===== src/rtl/tick_timebase_pkg.sv =====
// Shared types and sizing helpers for the tick timebase.
// Provides the run/pause/step state enum and divider width math.
package tick_timebase_pkg;

  typedef enum logic [1:0] {
    RUN    = 2'd0,
    PAUSED = 2'd1,
    STEP   = 2'd2
  } tb_state_e;

  function automatic int half_of(input int clk_hz,
                                 input int tick_hz);
    return clk_hz / (2 * tick_hz);
  endfunction

  function automatic int width_of(input int n);
    return (n < 2) ? 1 : $clog2(n);
  endfunction

endpackage


===== src/rtl/tick_timebase_btn_debounce_pulse.sv =====
// Button conditioner: 2-flop sync, stable-level debounce, press pulse.
// clk_i/rst_i clock+async reset, btn_i raw button, press_o 1-cycle press.
module btn_debounce_pulse
  import tick_timebase_pkg::*;
#(
  parameter int DEBOUNCE_CYCLES = 500_000
) (
  input  logic clk_i,
  input  logic rst_i,
  input  logic btn_i,
  output logic press_o
);

  localparam int DW = width_of(DEBOUNCE_CYCLES);
  localparam logic [DW-1:0] LAST = DW'(DEBOUNCE_CYCLES - 1);

  if (DEBOUNCE_CYCLES < 1) begin : g_bad_db
    $error("btn_debounce_pulse: DEBOUNCE_CYCLES < 1");
  end

  logic          sync1_q, sync2_q;
  logic [DW-1:0] cnt_q, cnt_d;
  logic          db_q, db_d;
  logic          armed_q, armed_d;
  logic          press_q, press_d;
  logic          done;

  always_ff @(posedge clk_i or posedge rst_i) begin
    if (rst_i) begin
      sync1_q <= 1'b0;
      sync2_q <= 1'b0;
      cnt_q   <= '0;
      db_q    <= 1'b0;
      armed_q <= 1'b0;
      press_q <= 1'b0;
    end else begin
      sync1_q <= btn_i;
      sync2_q <= sync1_q;
      cnt_q   <= cnt_d;
      db_q    <= db_d;
      armed_q <= armed_d;
      press_q <= press_d;
    end
  end

  // Until the button has been seen stably released after reset,
  // the debouncer stays disarmed so a held button cannot fire.
  always_comb begin
    cnt_d   = '0;
    db_d    = db_q;
    armed_d = armed_q;
    press_d = 1'b0;
    done    = (cnt_q == LAST);
    if (!armed_q) begin
      if (!sync2_q) begin
        if (done) armed_d = 1'b1;
        else      cnt_d   = cnt_q + DW'(1);
      end
    end else if (sync2_q != db_q) begin
      if (done) begin
        db_d    = sync2_q;
        press_d = sync2_q;
      end else begin
        cnt_d = cnt_q + DW'(1);
      end
    end
  end

  assign press_o = press_q;

endmodule


===== src/rtl/tick_timebase.sv =====
// Run/pause/single-step square-wave timebase with debounced buttons.
// fpga_clk, sys_init_ctrl (async high reset), run_btn, step_btn in;
// clk_1Hz level, tick rise pulse, running flag out.
module tick_timebase
  import tick_timebase_pkg::*;
#(
  parameter int CLK_HZ          = 50_000_000,
  parameter int TICK_HZ         = 1,
  parameter int DEBOUNCE_CYCLES = 500_000
) (
  input  logic fpga_clk,
  input  logic sys_init_ctrl,
  input  logic run_btn,
  input  logic step_btn,
  output logic clk_1Hz,
  output logic tick,
  output logic running
);

  localparam int HALF = half_of(CLK_HZ, TICK_HZ);
  localparam int W    = width_of(HALF);
  localparam logic [W-1:0] LASTC = W'(HALF - 1);

  if (HALF < 2) begin : g_bad_half
    $error("tick_timebase: HALF must be >= 2");
  end

  logic run_press, step_press;

  btn_debounce_pulse #(
    .DEBOUNCE_CYCLES(DEBOUNCE_CYCLES)
  ) u_run_db (
    .clk_i  (fpga_clk),
    .rst_i  (sys_init_ctrl),
    .btn_i  (run_btn),
    .press_o(run_press)
  );

  btn_debounce_pulse #(
    .DEBOUNCE_CYCLES(DEBOUNCE_CYCLES)
  ) u_step_db (
    .clk_i  (fpga_clk),
    .rst_i  (sys_init_ctrl),
    .btn_i  (step_btn),
    .press_o(step_press)
  );

  tb_state_e    state_q, state_d;
  logic [W-1:0] cnt_q, cnt_d;
  logic         clk_q, clk_d;
  logic         tick_q, tick_d;
  logic         wrap;

  always_ff @(posedge fpga_clk or posedge sys_init_ctrl) begin
    if (sys_init_ctrl) begin
      state_q <= RUN;
      cnt_q   <= '0;
      clk_q   <= 1'b0;
      tick_q  <= 1'b0;
    end else begin
      state_q <= state_d;
      cnt_q   <= cnt_d;
      clk_q   <= clk_d;
      tick_q  <= tick_d;
    end
  end

  assign wrap = (cnt_q == LASTC);

  // Run press wins over step press when both land in PAUSED.
  always_comb begin
    state_d = state_q;
    cnt_d   = cnt_q;
    clk_d   = clk_q;
    tick_d  = 1'b0;
    unique case (state_q)
      RUN: begin
        if (run_press) begin
          state_d = PAUSED;
          cnt_d   = '0;
          clk_d   = 1'b0;
        end else begin
          cnt_d = wrap ? '0 : cnt_q + W'(1);
          if (wrap) begin
            clk_d  = ~clk_q;
            tick_d = ~clk_q;
          end
        end
      end
      PAUSED: begin
        if (run_press) begin
          state_d = RUN;
        end else if (step_press) begin
          state_d = STEP;
          cnt_d   = '0;
          clk_d   = 1'b1;
          tick_d  = 1'b1;
        end
      end
      STEP: begin
        if (wrap) begin
          state_d = PAUSED;
          cnt_d   = '0;
          clk_d   = 1'b0;
        end else begin
          cnt_d = cnt_q + W'(1);
        end
      end
      default: begin
        state_d = RUN;
        cnt_d   = '0;
        clk_d   = 1'b0;
      end
    endcase
  end

  assign clk_1Hz = clk_q;
  assign tick    = tick_q;
  assign running = (state_q == RUN);

endmodule


===== config.mk =====
export PLATFORM = asap7
export DESIGN_NAME = tick_timebase
export DESIGN_NICKNAME = d
export VERILOG_FILES = /design/src/rtl/tick_timebase_pkg.sv /design/src/rtl/tick_timebase_btn_debounce_pulse.sv /design/src/rtl/tick_timebase.sv
export SDC_FILE = /design/constraint.sdc
export NUM_CORES = 1
export LEC_CHECK = 0
export BUFFER_PORTS_ARGS = -buffer_cell BUFx2_ASAP7_75t_R
export CORE_ASPECT_RATIO = 1.75
export CORE_UTILIZATION = 55
export CORNER = TC
export CTS_CLUSTER_SIZE = 8
export DETAILED_ROUTE_END_ITERATION = 16
export PLACE_DENSITY = 0.76
export REMOVE_ABC_BUFFERS = 1
export SYNTH_ARGS = -nofsm -noshare
export SYNTH_HDL_FRONTEND = slang
export SYNTH_SLANG_ARGS = --single-unit

===== constraint.sdc =====
# times in ps, capacitances in fF
create_clock -name fpga_clk -period 330 [get_ports fpga_clk]
set_input_delay 66 -clock fpga_clk [delete_from_list [all_inputs] [get_ports fpga_clk]]
set_output_delay 66 -clock fpga_clk [all_outputs]
set_load 5 [all_outputs]

== Yosys cells after proc, flatten, opt, wreduce, memory -nomap -nowiden ==
Cells that the tools add are included.

* Bits in registers: 77
* Input bits: 4

* Add/subtract/negate cells: 3
* Equality and inequality tests: 13
* Multiplexer cells: 41
* Bitwise operators: 1
* Reductions and logical operators: 6

{| class="wikitable"
|+ Operators with widths
! kind !! count
|-
| 19-bit two-way mux || 8
|-
| 25-bit two-way mux || 4
|-
| 25-bit one-hot mux with 3 select lines || 1
|-
| 19-bit by 1-bit adder with 19-bit output, second input constant || 2
|-
| 19-bit == test, second input constant || 2
|-
| 25-bit by 1-bit adder with 25-bit output, second input constant || 1
|-
| 25-bit == test, second input constant || 1
|-
| 1-bit two-way mux || 21
|-
| 3-bit AND reduction || 3
|-
| 2-bit two-way mux || 4
|-
| 3-bit by 1-bit != test with 1-bit output, second input constant || 2
|-
| 2-bit one-hot mux with 3 select lines || 1
|-
| 2-bit by 1-bit != test with 1-bit output, second input constant || 2
|-
| 2-bit != test, second input constant || 2
|-
| 4-bit AND reduction || 1
|-
| 1-bit one-hot mux with 3 select lines || 1
|-
| 2-bit by 1-bit == test with 1-bit output, second input constant || 1
|-
| 2-bit == test, second input constant || 1
|-
| 2-bit logical NOT || 1
|-
| 1-bit != test || 2
|-
| 1-bit one-hot mux with 2 select lines || 1
|-
| 2-bit AND reduction || 1
|-
| 1-bit inverter || 1
|}

== Logic depth before layout (Yosys ltp) ==
Gate-level depths: netlist of run 1.

* Depth after elaboration: 4
* Mapped depth: 10
* Depth with buffers taken out: 6

== Hierarchy ==
A second synthesis of run 1 with hierarchy kept.

* Cell total of the unflattened synthesis: 386
* Area, all modules: 63.379 um2

{| class="wikitable"
|+ Modules (own cells, without submodules)
! module !! times used !! cells each !! area an instance (um2) !! seq. area each (um2)
|-
| btn_debounce_pulse || 2 || 117 || 20.164 || 9.098
|-
| tick_timebase || 1 || 152 || 23.051 || 10.993
|}

== Worst setup path after synthesis of run 1 ==
Ideal clock, no wire load.

* Path kind: register to register
* Start point: reg u_run_db.cnt_q[0]
* End point: reg u_run_db.cnt_q[18]
* Data arrival time: 355.0 ps
* Data required time: 311.2 ps
* Path slack: -43.8 ps
* Stages on the path, launching flop included: 7
* Clock period less this slack: 373.8 ps
* Cells stage by stage: DFFASRHQNx1 -> OR5x1 -> OR5x1 -> OR4x1 -> OR4x1 -> XOR2x2 -> AND2x2

* Cells in the longest elaborated chain, start to end: 4
* Elaborated cells between the ends (all ways): 6
* Those cells by class: add/sub (1); eq/ne (1); mux (4)

{| class="wikitable"
|+ RTL lines
! what !! RTL line !! RTL
|-
| from (decl) || tick_timebase_btn_debounce_pulse.sv:22 || <nowiki>logic [DW-1:0] cnt_q, cnt_d;</nowiki>
|-
| from (signal assigned) || tick_timebase_btn_debounce_pulse.sv:39 || <nowiki>cnt_q <= cnt_d;</nowiki>
|-
| 19-bit by 1-bit adder with 19-bit output / 19-bit == test (equally long branches) || tick_timebase_btn_debounce_pulse.sv:57, tick_timebase_btn_debounce_pulse.sv:64, tick_timebase_btn_debounce_pulse.sv:53 ||
|-
| 19-bit two-way mux * || tick_timebase_btn_debounce_pulse.sv:56, tick_timebase_btn_debounce_pulse.sv:60 ||
|-
| 19-bit two-way mux, on equally long branches || tick_timebase_btn_debounce_pulse.sv:55, tick_timebase_btn_debounce_pulse.sv:59 ||
|-
| 19-bit two-way mux * || tick_timebase_btn_debounce_pulse.sv:54 || <nowiki>if (!armed_q) begin</nowiki>
|-
| named net u_run_db.cnt_d[18] || tick_timebase_btn_debounce_pulse.sv:22 ||
|}

Mark *: on every way through the listed nets, which the timed path passes. The rest lies on a longest branch.
A chain may end at the register's enable or synchronous reset.

== Worst setup path in the final report of run 1 ==
* Start point: reg u_step_db.cnt_q[4]
* End point: reg u_step_db.cnt_q[18]

* Cells in the longest elaborated chain, start to end: 4
* Elaborated cells between the ends (all ways): 6
* Those cells by class: add/sub (1); eq/ne (1); mux (4)

{| class="wikitable"
|+ RTL lines
! what !! RTL line
|-
| from (decl) || tick_timebase_btn_debounce_pulse.sv:22
|-
| from (signal assigned) || tick_timebase_btn_debounce_pulse.sv:39
|-
| 19-bit by 1-bit adder with 19-bit output / 19-bit == test (equally long branches) || tick_timebase_btn_debounce_pulse.sv:57, tick_timebase_btn_debounce_pulse.sv:64, tick_timebase_btn_debounce_pulse.sv:53
|-
| 19-bit two-way mux * || tick_timebase_btn_debounce_pulse.sv:56, tick_timebase_btn_debounce_pulse.sv:60
|-
| 19-bit two-way mux, on equally long branches || tick_timebase_btn_debounce_pulse.sv:55, tick_timebase_btn_debounce_pulse.sv:59
|-
| 19-bit two-way mux * || tick_timebase_btn_debounce_pulse.sv:54
|-
| named net u_step_db.cnt_d[18] || tick_timebase_btn_debounce_pulse.sv:22
|}

Marked as above.

==> Implementation_results.wiki, run 1 <==
{| class="wikitable"
! Metric !! Value
|-
| Status || finished, violations left
|-
| Violations in the final reports || negative setup slack
|-
| Syn avg cell area || 0.158 um2
|-
| CP startpoint || u_step_db.cnt_q[4]$_DFF_PP0_
|-
| Vertical extent of the die || 15.0 um
|-
| Final critical-path required period || 333 ps
|-
| Detail Route Antenna Nets || 0
|-
| Post-synthesis async set-or-reset flop share || 100%
|-
| Core Util, Final || 70.0%
|-
| Total CTS buffers || 9
|-
| Setup tns final || -7.27 ps
|-
| Setup repair after global routing missed its margin || yes
|-
| Combined global-route utilization of all metal layers || 7.59%
|-
| Buffers on Ports || 6
|-
| Maximum clock rate || 3000 MHz
|-
| Length of routed M3 wiring || ~500 um
|-
| Total leakage power || just over 50 nW
|-
| Data required time at the worst endpoint || 377 ps
|-
| Multi-input gate area || 22.3 um2
|-
| Top area cells in the synthesized netlist || DFFASRHQNx1_ASAP7_75t_R, AND3x1_ASAP7_75t_R, NAND2x1_ASAP7_75t_R
|-
| Via count of the routed design || 3498
|-
| Number of optimization iterations in the first detailed-route pass || 3
|-
| Internal power component || 0.228 mW
|-
| Net switching power || about 0.12 mW
|-
| Via count of the first global-routing pass || 3401
|-
| Area growth, synth to finish || 23.2%
|-
| M4 Wirelength || between 40 and 50 um
|-
| Most used flip-flop cell after synthesis || DFFASRHQNx1_ASAP7_75t_R
|-
| Highest metal layer with signal wires || M5
|-
| Post-layout nets || 482
|-
| Detailed Route Iter0 Violations || 71
|-
| Arrival time at the worst endpoint || around 380 ps
|-
| DIE WIDTH || 9.44 um
|-
| Die outline area || 142 um2
|-
| WHS Path Cells || 2
|-
| Final wirelength || roughly 830 um
|-
| Number of H-tree levels || 3
|-
| Number of core rows || 47
|-
| Endpoint kind of the worst setup timing path || flip-flop
|-
| Remaining global-route overflow || 0
|-
| Fraction of power consumed by sequential logic || between 40% and 50%
|-
| Total half-perimeter wirelength after legalization and detailed placement || 599 um
|-
| Hold/Removal Path Class || in2reg
|-
| VDD IR max || 1730 uV
|-
| Clock tree skew after final layout || 4.97 ps
|-
| Compound-cell area share of the yosys netlist || under 10%
|-
| Areal power density over the cells || 5240 nW/um2
|-
| Worst skew pair latency || 65 ps
|-
| Global-route wire length before repair || 1410 um
|-
| Clk network pwr share || 45.7%
|-
| Area of the core || around 94 um2
|-
| TritonCTS clock tree || done
|-
| Maximum number of pins on one net before global-route repair || 78
|-
| Worst path buffer plus inverter count || 0
|-
| Comb pwr share || 7.4%
|-
| Final hold violation count || 0
|-
| Effective utilization at floorplan || about 57%
|-
| Total standard cell area after synthesis || 53.3 um2
|-
| Arithmetic-cell share of the synthesized area counting full adders, half adders and majority gates || 0%
|-
| #FFs+latches synth || 77
|-
| Stages on worst setup path || 6
|-
| Remaining design rule violation count || 0
|-
| Final weighted congestion in routability-driven placement || 0.546
|-
| Clk slew on worst S/H paths || 24 ps
|-
| FF/Latch Area || 29.2 um2
|-
| Distinct cell type count of the synthesized netlist || 21
|-
| Fill cell instance count of the final layout || 511
|-
| Leading post-synthesis cells by instance count || DFFASRHQNx1_ASAP7_75t_R, AND3x1_ASAP7_75t_R, NAND2x1_ASAP7_75t_R
|-
| Critical Path Fanout Max || 3
|-
| Sequential cell area fraction in the yosys report || 54.7%
|-
| Category of the worst setup path launch point || flip-flop
|-
| Post-synthesis cell count || 338
|-
| Share of the clock period used by the worst path || 101%
|-
| Count of final max-slew check failures || 0
|-
| Largest area contributor in the netlist || DFFASRHQNx1_ASAP7_75t_R
|-
| WL M2 || 275 um
|-
| Final setup viols || 3
|-
| Crit path cell chain || OR5x1 -> OR5x1 -> OR5x1 -> OR4x1 -> XOR2x2 -> AND2x2
|-
| Minimum setup slack in the final design || -3.49 ps
|-
| Switching Fraction || 33.8%
|-
| Antenna Cells || 0
|-
| Combinational family with the most area after synthesis || simple AND/OR/NAND/NOR gates
|-
| Fraction of the mapped netlist area in simple logic gates || a little under a third
|-
| Critical path start-end classification || reg2reg
|-
| Max-slew headroom at the worst pin || 71.9%
|-
| Largest stage delay on the critical path || 63 ps
|-
| Critical path's slowest cell || DFFASRHQNx1_ASAP7_75t_R
|-
| Maximum clock insertion buffer count || 2
|-
| Most frequently used cell type in the post-synthesis netlist || DFFASRHQNx1_ASAP7_75t_R
|-
| Share of Yosys cell area claimed by the top area cell type || 54.7%
|-
| Average routed wire per standard cell || between 1 and 1.5 um
|-
| Worst-margin pin slew || ~90 ps
|-
| Startpoint of the tightest hold check path || step_btn
|-
| Post-detailed-route via-to-cell ratio || about 6
|-
| I/O pin count || 7
|-
| Clock root buffer || BUFx4_ASAP7_75t_R
|-
| Maximum Capacitance Violations || 0
|-
| Sink count of the clock tree || 77
|-
| Startpoint of the most critical register-to-register path || u_step_db.cnt_q[4]$_DFF_PP0_
|-
| Gate family responsible for the most delay along the worst path || simple AND/OR/NAND/NOR gates
|-
| Top cell by count, worst path || OR5x1_ASAP7_75t_R
|-
| Share of final-layout standard cells stronger than drive strength 1 || 27.3%
|-
| Depth of the worst register-to-register path || 6
|-
| Area share of xor/xnor cells in the synthesized design || 4.51%
|-
| YS warnings || 1
|}
-- kinds of logic (layout without fill, tap and decap cells) --
kind of cell              after synthesis  in the layout
DFF                                    77             77
xor gates and xnor gates               15             15
buffers and inverters                  34            103
and+or+nand+nor                       179            179
other                                   1             77
AOI/OAI and AO/OA                      32             32
-- final timing paths --
kind	endpoint	slack [ps]
setup reg to reg	u_step_db.cnt_q[18]$_DFF_PP0_	-3
hold reg to reg	u_step_db.sync2_q$_DFF_PP0_	46
hold / removal	u_step_db.sync1_q$_DFF_PP0_	17
min in group asynchronous	cnt_q[23]$_DFFE_PP0P_	30
max in group asynchronous	u_step_db.sync2_q$_DFF_PP0_	265
setup / recovery	u_step_db.cnt_q[18]$_DFF_PP0_	-3
-- power by group through the flow --
stage / Sequential [mW] / Clock (mW) / Combinational [mW]
2_1_floorplan: 0.168 / 0 / 0.0173
3_3_place_gp: 0.167 / 0 / 0.0238
3_5_place_dp: 0.167 / 0 / 0.0240
4_1_cts: 0.162 / 0.158 / 0.0248
5_1_grt: 0.162 / 0.167 / 0.0270
6_report: 0.162 / 0.157 / 0.0253
-- cell usage in the layout (no fill, tap or decap), types with 2 or more instances in the layout --
cell type | Yosys | final
DFFASRHQNx1_ASAP7_75t_R | 77 | 77
TIEHIx1_ASAP7_75t_R | 1 | 77
BUFx3_ASAP7_75t_R | 0 | 54
AND3x1_ASAP7_75t_R | 51 | 51
NAND2x1_ASAP7_75t_R | 38 | 38
OR3x1_ASAP7_75t_R | 33 | 33
INVx1_ASAP7_75t_R | 23 | 22
OAI21x1_ASAP7_75t_R | 20 | 20
OR2x2_ASAP7_75t_R | 16 | 16
AND2x2_ASAP7_75t_R | 14 | 14
XOR2x2_ASAP7_75t_R | 11 | 11
OR5x1_ASAP7_75t_R | 10 | 10
OR4x1_ASAP7_75t_R | 10 | 10
BUFx4_ASAP7_75t_R | 0 | 9
BUFx2_ASAP7_75t_R | 11 | 9
AND4x1_ASAP7_75t_R | 5 | 5
OA211x2_ASAP7_75t_R | 4 | 4
AO21x1_ASAP7_75t_R | 4 | 4
XNOR2x2_ASAP7_75t_R | 4 | 4
INVx3_ASAP7_75t_R | 0 | 4
OA21x2_ASAP7_75t_R | 2 | 2
AOI21x1_ASAP7_75t_R | 2 | 2
INVx4_ASAP7_75t_R | 0 | 2
-- through the flow --
stage                     setup slack [ps]  instance area [um2]  cells  total power, mW  hold WS, ps
after global routing                 -10.4                 65.7    577            0.356         12.5
after floorplan                      -43.8                 55.9    403            0.186         46.6
after detailed placement             -19.8                 63.6    553            0.191         47.2
after CTS                            -6.30                 65.4    573            0.345         15.9
final                                -3.49                 65.7    577            0.344         17.4
after global placement               -14.6                 63.6    553            0.191         46.7
-- cell type report --
class	instances	area share, %
Clock buffer	10	1.51
Clock inverter	6	0.710
Inverter	23	1.55
Multi-Input combinational cell	226	33.9
Sequential cell	77	44.4
Tap cell	94	4.17
Tie cell	77	5.12
Timing Repair Buffer	64	8.61
-- routing by layer --
metal  vias to the layer above  GRT usage (%)
M1                        1367              -
M2                        1987           14.6
M3                         130           17.5
M4                          14           1.60
M5                           0           3.02
M6                           0              0
M7                           -              0
-- registers in the layout, indices dropped and copies added, names as in the netlist --
signal / cells
state_q: 2
u_run_db.sync2_q: 1
cnt_q: 25
u_run_db.sync1_q: 1
u_step_db.db_q: 1
tick: 1
u_step_db.sync1_q: 1
clk_1Hz: 1
u_run_db.press_o: 1
u_run_db.cnt_q: 19
u_step_db.sync2_q: 1
u_step_db.armed_q: 1
u_step_db.press_o: 1
u_step_db.cnt_q: 19
u_run_db.db_q: 1
u_run_db.armed_q: 1
-- timing repair --
action                                 CTS  global route
hold buffers                             2             0
setup buffers                            2             4
pin swaps                                3             2
resized for setup                        0             0
setup endpoints to repair                3             5
endpoints found under the hold margin    2             0
Power figures use the tool's default switching activity.
==> run 2, diff against run 1 <==
--- a/config.mk
+++ b/config.mk
@@ -12,7 +12,6 @@
 export CTS_CLUSTER_SIZE = 8
 export DETAILED_ROUTE_END_ITERATION = 16
 export PLACE_DENSITY = 0.76
-export REMOVE_ABC_BUFFERS = 1
 export SYNTH_ARGS = -nofsm -noshare
 export SYNTH_HDL_FRONTEND = slang
 export SYNTH_SLANG_ARGS = --single-unit
==> Implementation_results.wiki, run 2 (synthesized netlist as in run 1, its figures left out) <==
{| class="wikitable"
! Metric !! Value
|-
| Setup repair after global routing missed its margin || yes (unchanged)
|-
| Critical Path Fanout Max || 3 (unchanged)
|-
| Clk slew on worst S/H paths || 25 ps (was 24 ps)
|-
| Arrival time at the worst endpoint || 377 ps (was 381 ps)
|-
| Placed Instance Area || 63.2 um2 (was 63.6 um2)
|-
| Maximum Capacitance Violations || 0 (unchanged)
|-
| Maximum number of pins on one net before global-route repair || 59 (was 78)
|-
| Core Util, Final || 70.0% (about the same)
|-
| Clock tree skew after final layout || 4.31 ps (was 4.97 ps)
|-
| Remaining design rule violation count || 0 (unchanged)
|-
| Die outline area || 142 um2 (unchanged)
|-
| Final weighted congestion in routability-driven placement || 0.545 (was 0.546)
|-
| Via count of the routed design || 3462 (was 3498)
|-
| Final wirelength || 823 um (was 834 um)
|-
| Fill cell instance count of the final layout || 498 (was 511)
|-
| Detail Route Antenna Nets || 0 (unchanged)
|-
| Maximum clock rate || 3030 MHz (was 3000 MHz)
|-
| Number of H-tree levels || 3 (unchanged)
|-
| Final setup viols || 0 (was 3)
|-
| Most frequent cells in the layout || DFFASRHQNx1_ASAP7_75t_R, TIEHIx1_ASAP7_75t_R, AND3x1_ASAP7_75t_R, BUFx3_ASAP7_75t_R, NAND2x1_ASAP7_75t_R (was DFFASRHQNx1_ASAP7_75t_R, TIEHIx1_ASAP7_75t_R, BUFx3_ASAP7_75t_R)
|-
| Final hold violation count || 0 (unchanged)
|-
| Total half-perimeter wirelength after legalization and detailed placement || 613 um (was 599 um)
|-
| Vertical extent of the die || 15.0 um (unchanged)
|-
| TritonCTS clock tree || done (unchanged)
|-
| Global-route wire length before repair || 1440 um (was 1410 um)
|-
| Register bank with the most flops || cnt_q (unchanged)
|-
| Share of final-layout standard cells stronger than drive strength 1 || 27.3% (about the same)
|-
| Status || finished, final reports clean (was finished, violations left)
|-
| Clock root buffer || BUFx4_ASAP7_75t_R (unchanged)
|-
| Total leakage power || 51.3 nW (was 51.5 nW)
|-
| Final hold slack || 16.8 ps (was 17.4 ps)
|-
| Hold/Removal Path Class || in2async (was in2reg)
|-
| Category of the worst setup path launch point || flip-flop (unchanged)
|-
| Endpoint kind of the worst setup timing path || flip-flop (unchanged)
|-
| Antenna Cells || 0 (unchanged)
|-
| Maximum clock insertion buffer count || 2 (unchanged)
|-
| Area of the core || 93.9 um2 (unchanged)
|-
| Total CTS buffers || 9 (unchanged)
|-
| Average routed wire per standard cell || 1.44 um (was 1.45 um)
|-
| Biggest registers after layout || cnt_q (25), u_run_db.cnt_q (19), u_step_db.cnt_q (19) (unchanged)
|-
| VDD IR max || 2880 uV (was 1730 uV)
|-
| Buffers on Ports || 6 (unchanged)
|-
| Data required time at the worst endpoint || 377 ps (about the same)
|-
| Number of core rows || 47 (unchanged)
|-
| Combined global-route utilization of all metal layers || 7.74% (was 7.59%)
|-
| Share of the clock period used by the worst path || 100% (was 101%)
|-
| Remaining global-route overflow || 0 (unchanged)
|-
| Area growth, synth to finish || 23.1% (was 23.2%)
|-
| Worst skew pair latency || 63 ps (was 65 ps)
|-
| Post-detailed-route via-to-cell ratio || 6.04 (was 6.06)
|-
| Sink count of the clock tree || 77 (unchanged)
|-
| Areal power density over the cells || 5700 nW/um2 (was 5240 nW/um2)
|-
| Via count of the first global-routing pass || 3439 (was 3401)
|-
| Max-slew headroom at the worst pin || 64.8% (was 71.9%)
|-
| Design Area, Final || 65.7 um2 (about the same)
|-
| Effective utilization at floorplan || 56.8% (unchanged)
|-
| I/O pin count || 7 (unchanged)
|-
| Critical path start-end classification || reg2reg (unchanged)
|-
| Count of final max-slew check failures || 0 (unchanged)
|-
| Worst-margin pin slew || 113 ps (was 89.8 ps)
|-
| Post-layout nets || 478 (was 482)
|-
| Detailed Route Iter0 Violations || 68 (was 71)
|-
| Final critical-path required period || 330 ps (was 333 ps)
|-
| DIE WIDTH || 9.44 um (unchanged)
|-
| Number of optimization iterations in the first detailed-route pass || 4 (was 3)
|-
| Flip-flop count of the largest register, all copies and words added || 25 (unchanged)
|}
[run 2: cell count changes in the layout (fill, tap and decap cells not counted)]
| cell | previous run | this run |
|---|---|---|
| AO21x1_ASAP7_75t_R | 4 | 3 |
| AO21x2_ASAP7_75t_R | 0 | 1 |
| BUFx10_ASAP7_75t_R | 1 | 2 |
| BUFx2_ASAP7_75t_R | 9 | 8 |
| BUFx3_ASAP7_75t_R | 54 | 51 |
| BUFx8_ASAP7_75t_R | 0 | 1 |
| INVx3_ASAP7_75t_R | 4 | 2 |
| INVx4_ASAP7_75t_R | 2 | 1 |
| INVx5_ASAP7_75t_R | 0 | 1 |
| OR3x1_ASAP7_75t_R | 33 | 31 |
| OR3x2_ASAP7_75t_R | 0 | 2 |
[run 2: metrics by stage]
step / setup TNS (ps) / power, mW / setup slack, ps / instances
detailed placement: -31.9 / 0.191 / -21.9 / 550
global placement: -23.9 / 0.191 / -17.8 / 550
CTS: -3.28 / 0.376 / -3.28 / 570
finish: 0 / 0.374 / 0.00139 / 573
floorplan: -147 / 0.186 / -43.1 / 414
global route: -8.82 / 0.388 / -7.03 / 573
[run 2: report_power, final]
part           internal [mW]  total [mW]  switching, mW
clock network         0.0901       0.187         0.0972
registers              0.160       0.162        0.00147
logic                0.00725      0.0250         0.0177
total                  0.258       0.374          0.116
[run 2: final timing paths]
kind | end | depth (start not counted) | slack (ps) | startpoint
max in group asynchronous | cnt_q[23]$_DFFE_PP0P_ | 3 | 214 | sys_init_ctrl
worst min-delay path | u_step_db.cnt_q[9]$_DFF_PP0_ | 2 | 17 | sys_init_ctrl
worst max-delay path | u_step_db.cnt_q[18]$_DFF_PP0_ | 6 | 0.001 | u_step_db.cnt_q[2]$_DFF_PP0_
min in group fpga_clk | u_run_db.sync1_q$_DFF_PP0_ | 2 | 18 | run_btn
worst max register to register | u_step_db.cnt_q[18]$_DFF_PP0_ | 6 | 0.001 | u_step_db.cnt_q[2]$_DFF_PP0_
worst min register to register | u_step_db.sync2_q$_DFF_PP0_ | 1 | 45 | u_step_db.sync1_q$_DFF_PP0_
[run 2: final cells by class]
class	count	area, um2	share of cell area [%]
clock buffer	12	1.50	2.29
tie	77	3.37	5.13
tap	94	2.74	4.17
timing repair buffer	60	5.19	7.90
multi-input combinational	226	22.4	34.0
clock inverter	4	0.335	0.510
sequential	77	29.2	44.4
inverter	23	1.02	1.55
[run 2: critical path: stages, from the launching register on]
cell and delay (ps):
DFFASRHQNx1_ASAP7_75t_R 66, OR5x1_ASAP7_75t_R 55, OR5x1_ASAP7_75t_R 52, OR5x1_ASAP7_75t_R 46, OR4x1_ASAP7_75t_R 41, XOR2x2_ASAP7_75t_R 35, AND2x2_ASAP7_75t_R 19
[run 2: routing by layer]
layer  vias to the layer above  global-route usage [%]  routed length, um
M2                        1953                    15.2                275
M3                         134                    17.7                484
M1                        1359                       -                  -
M5                           0                    2.90                 22
M4                          16                    1.57                 40
M6                           0                       0                  0
M7                           -                       0                  0
[run 2: what timing repair did]
action / CTS / global route
setup buffers: 3 / 2
gates resized for setup: 1 / 2
hold buffers: 1 / 1
endpoints found under the setup margin: 6 / 8
pin swaps: 3 / 4
endpoints found under the hold margin: 1 / 1
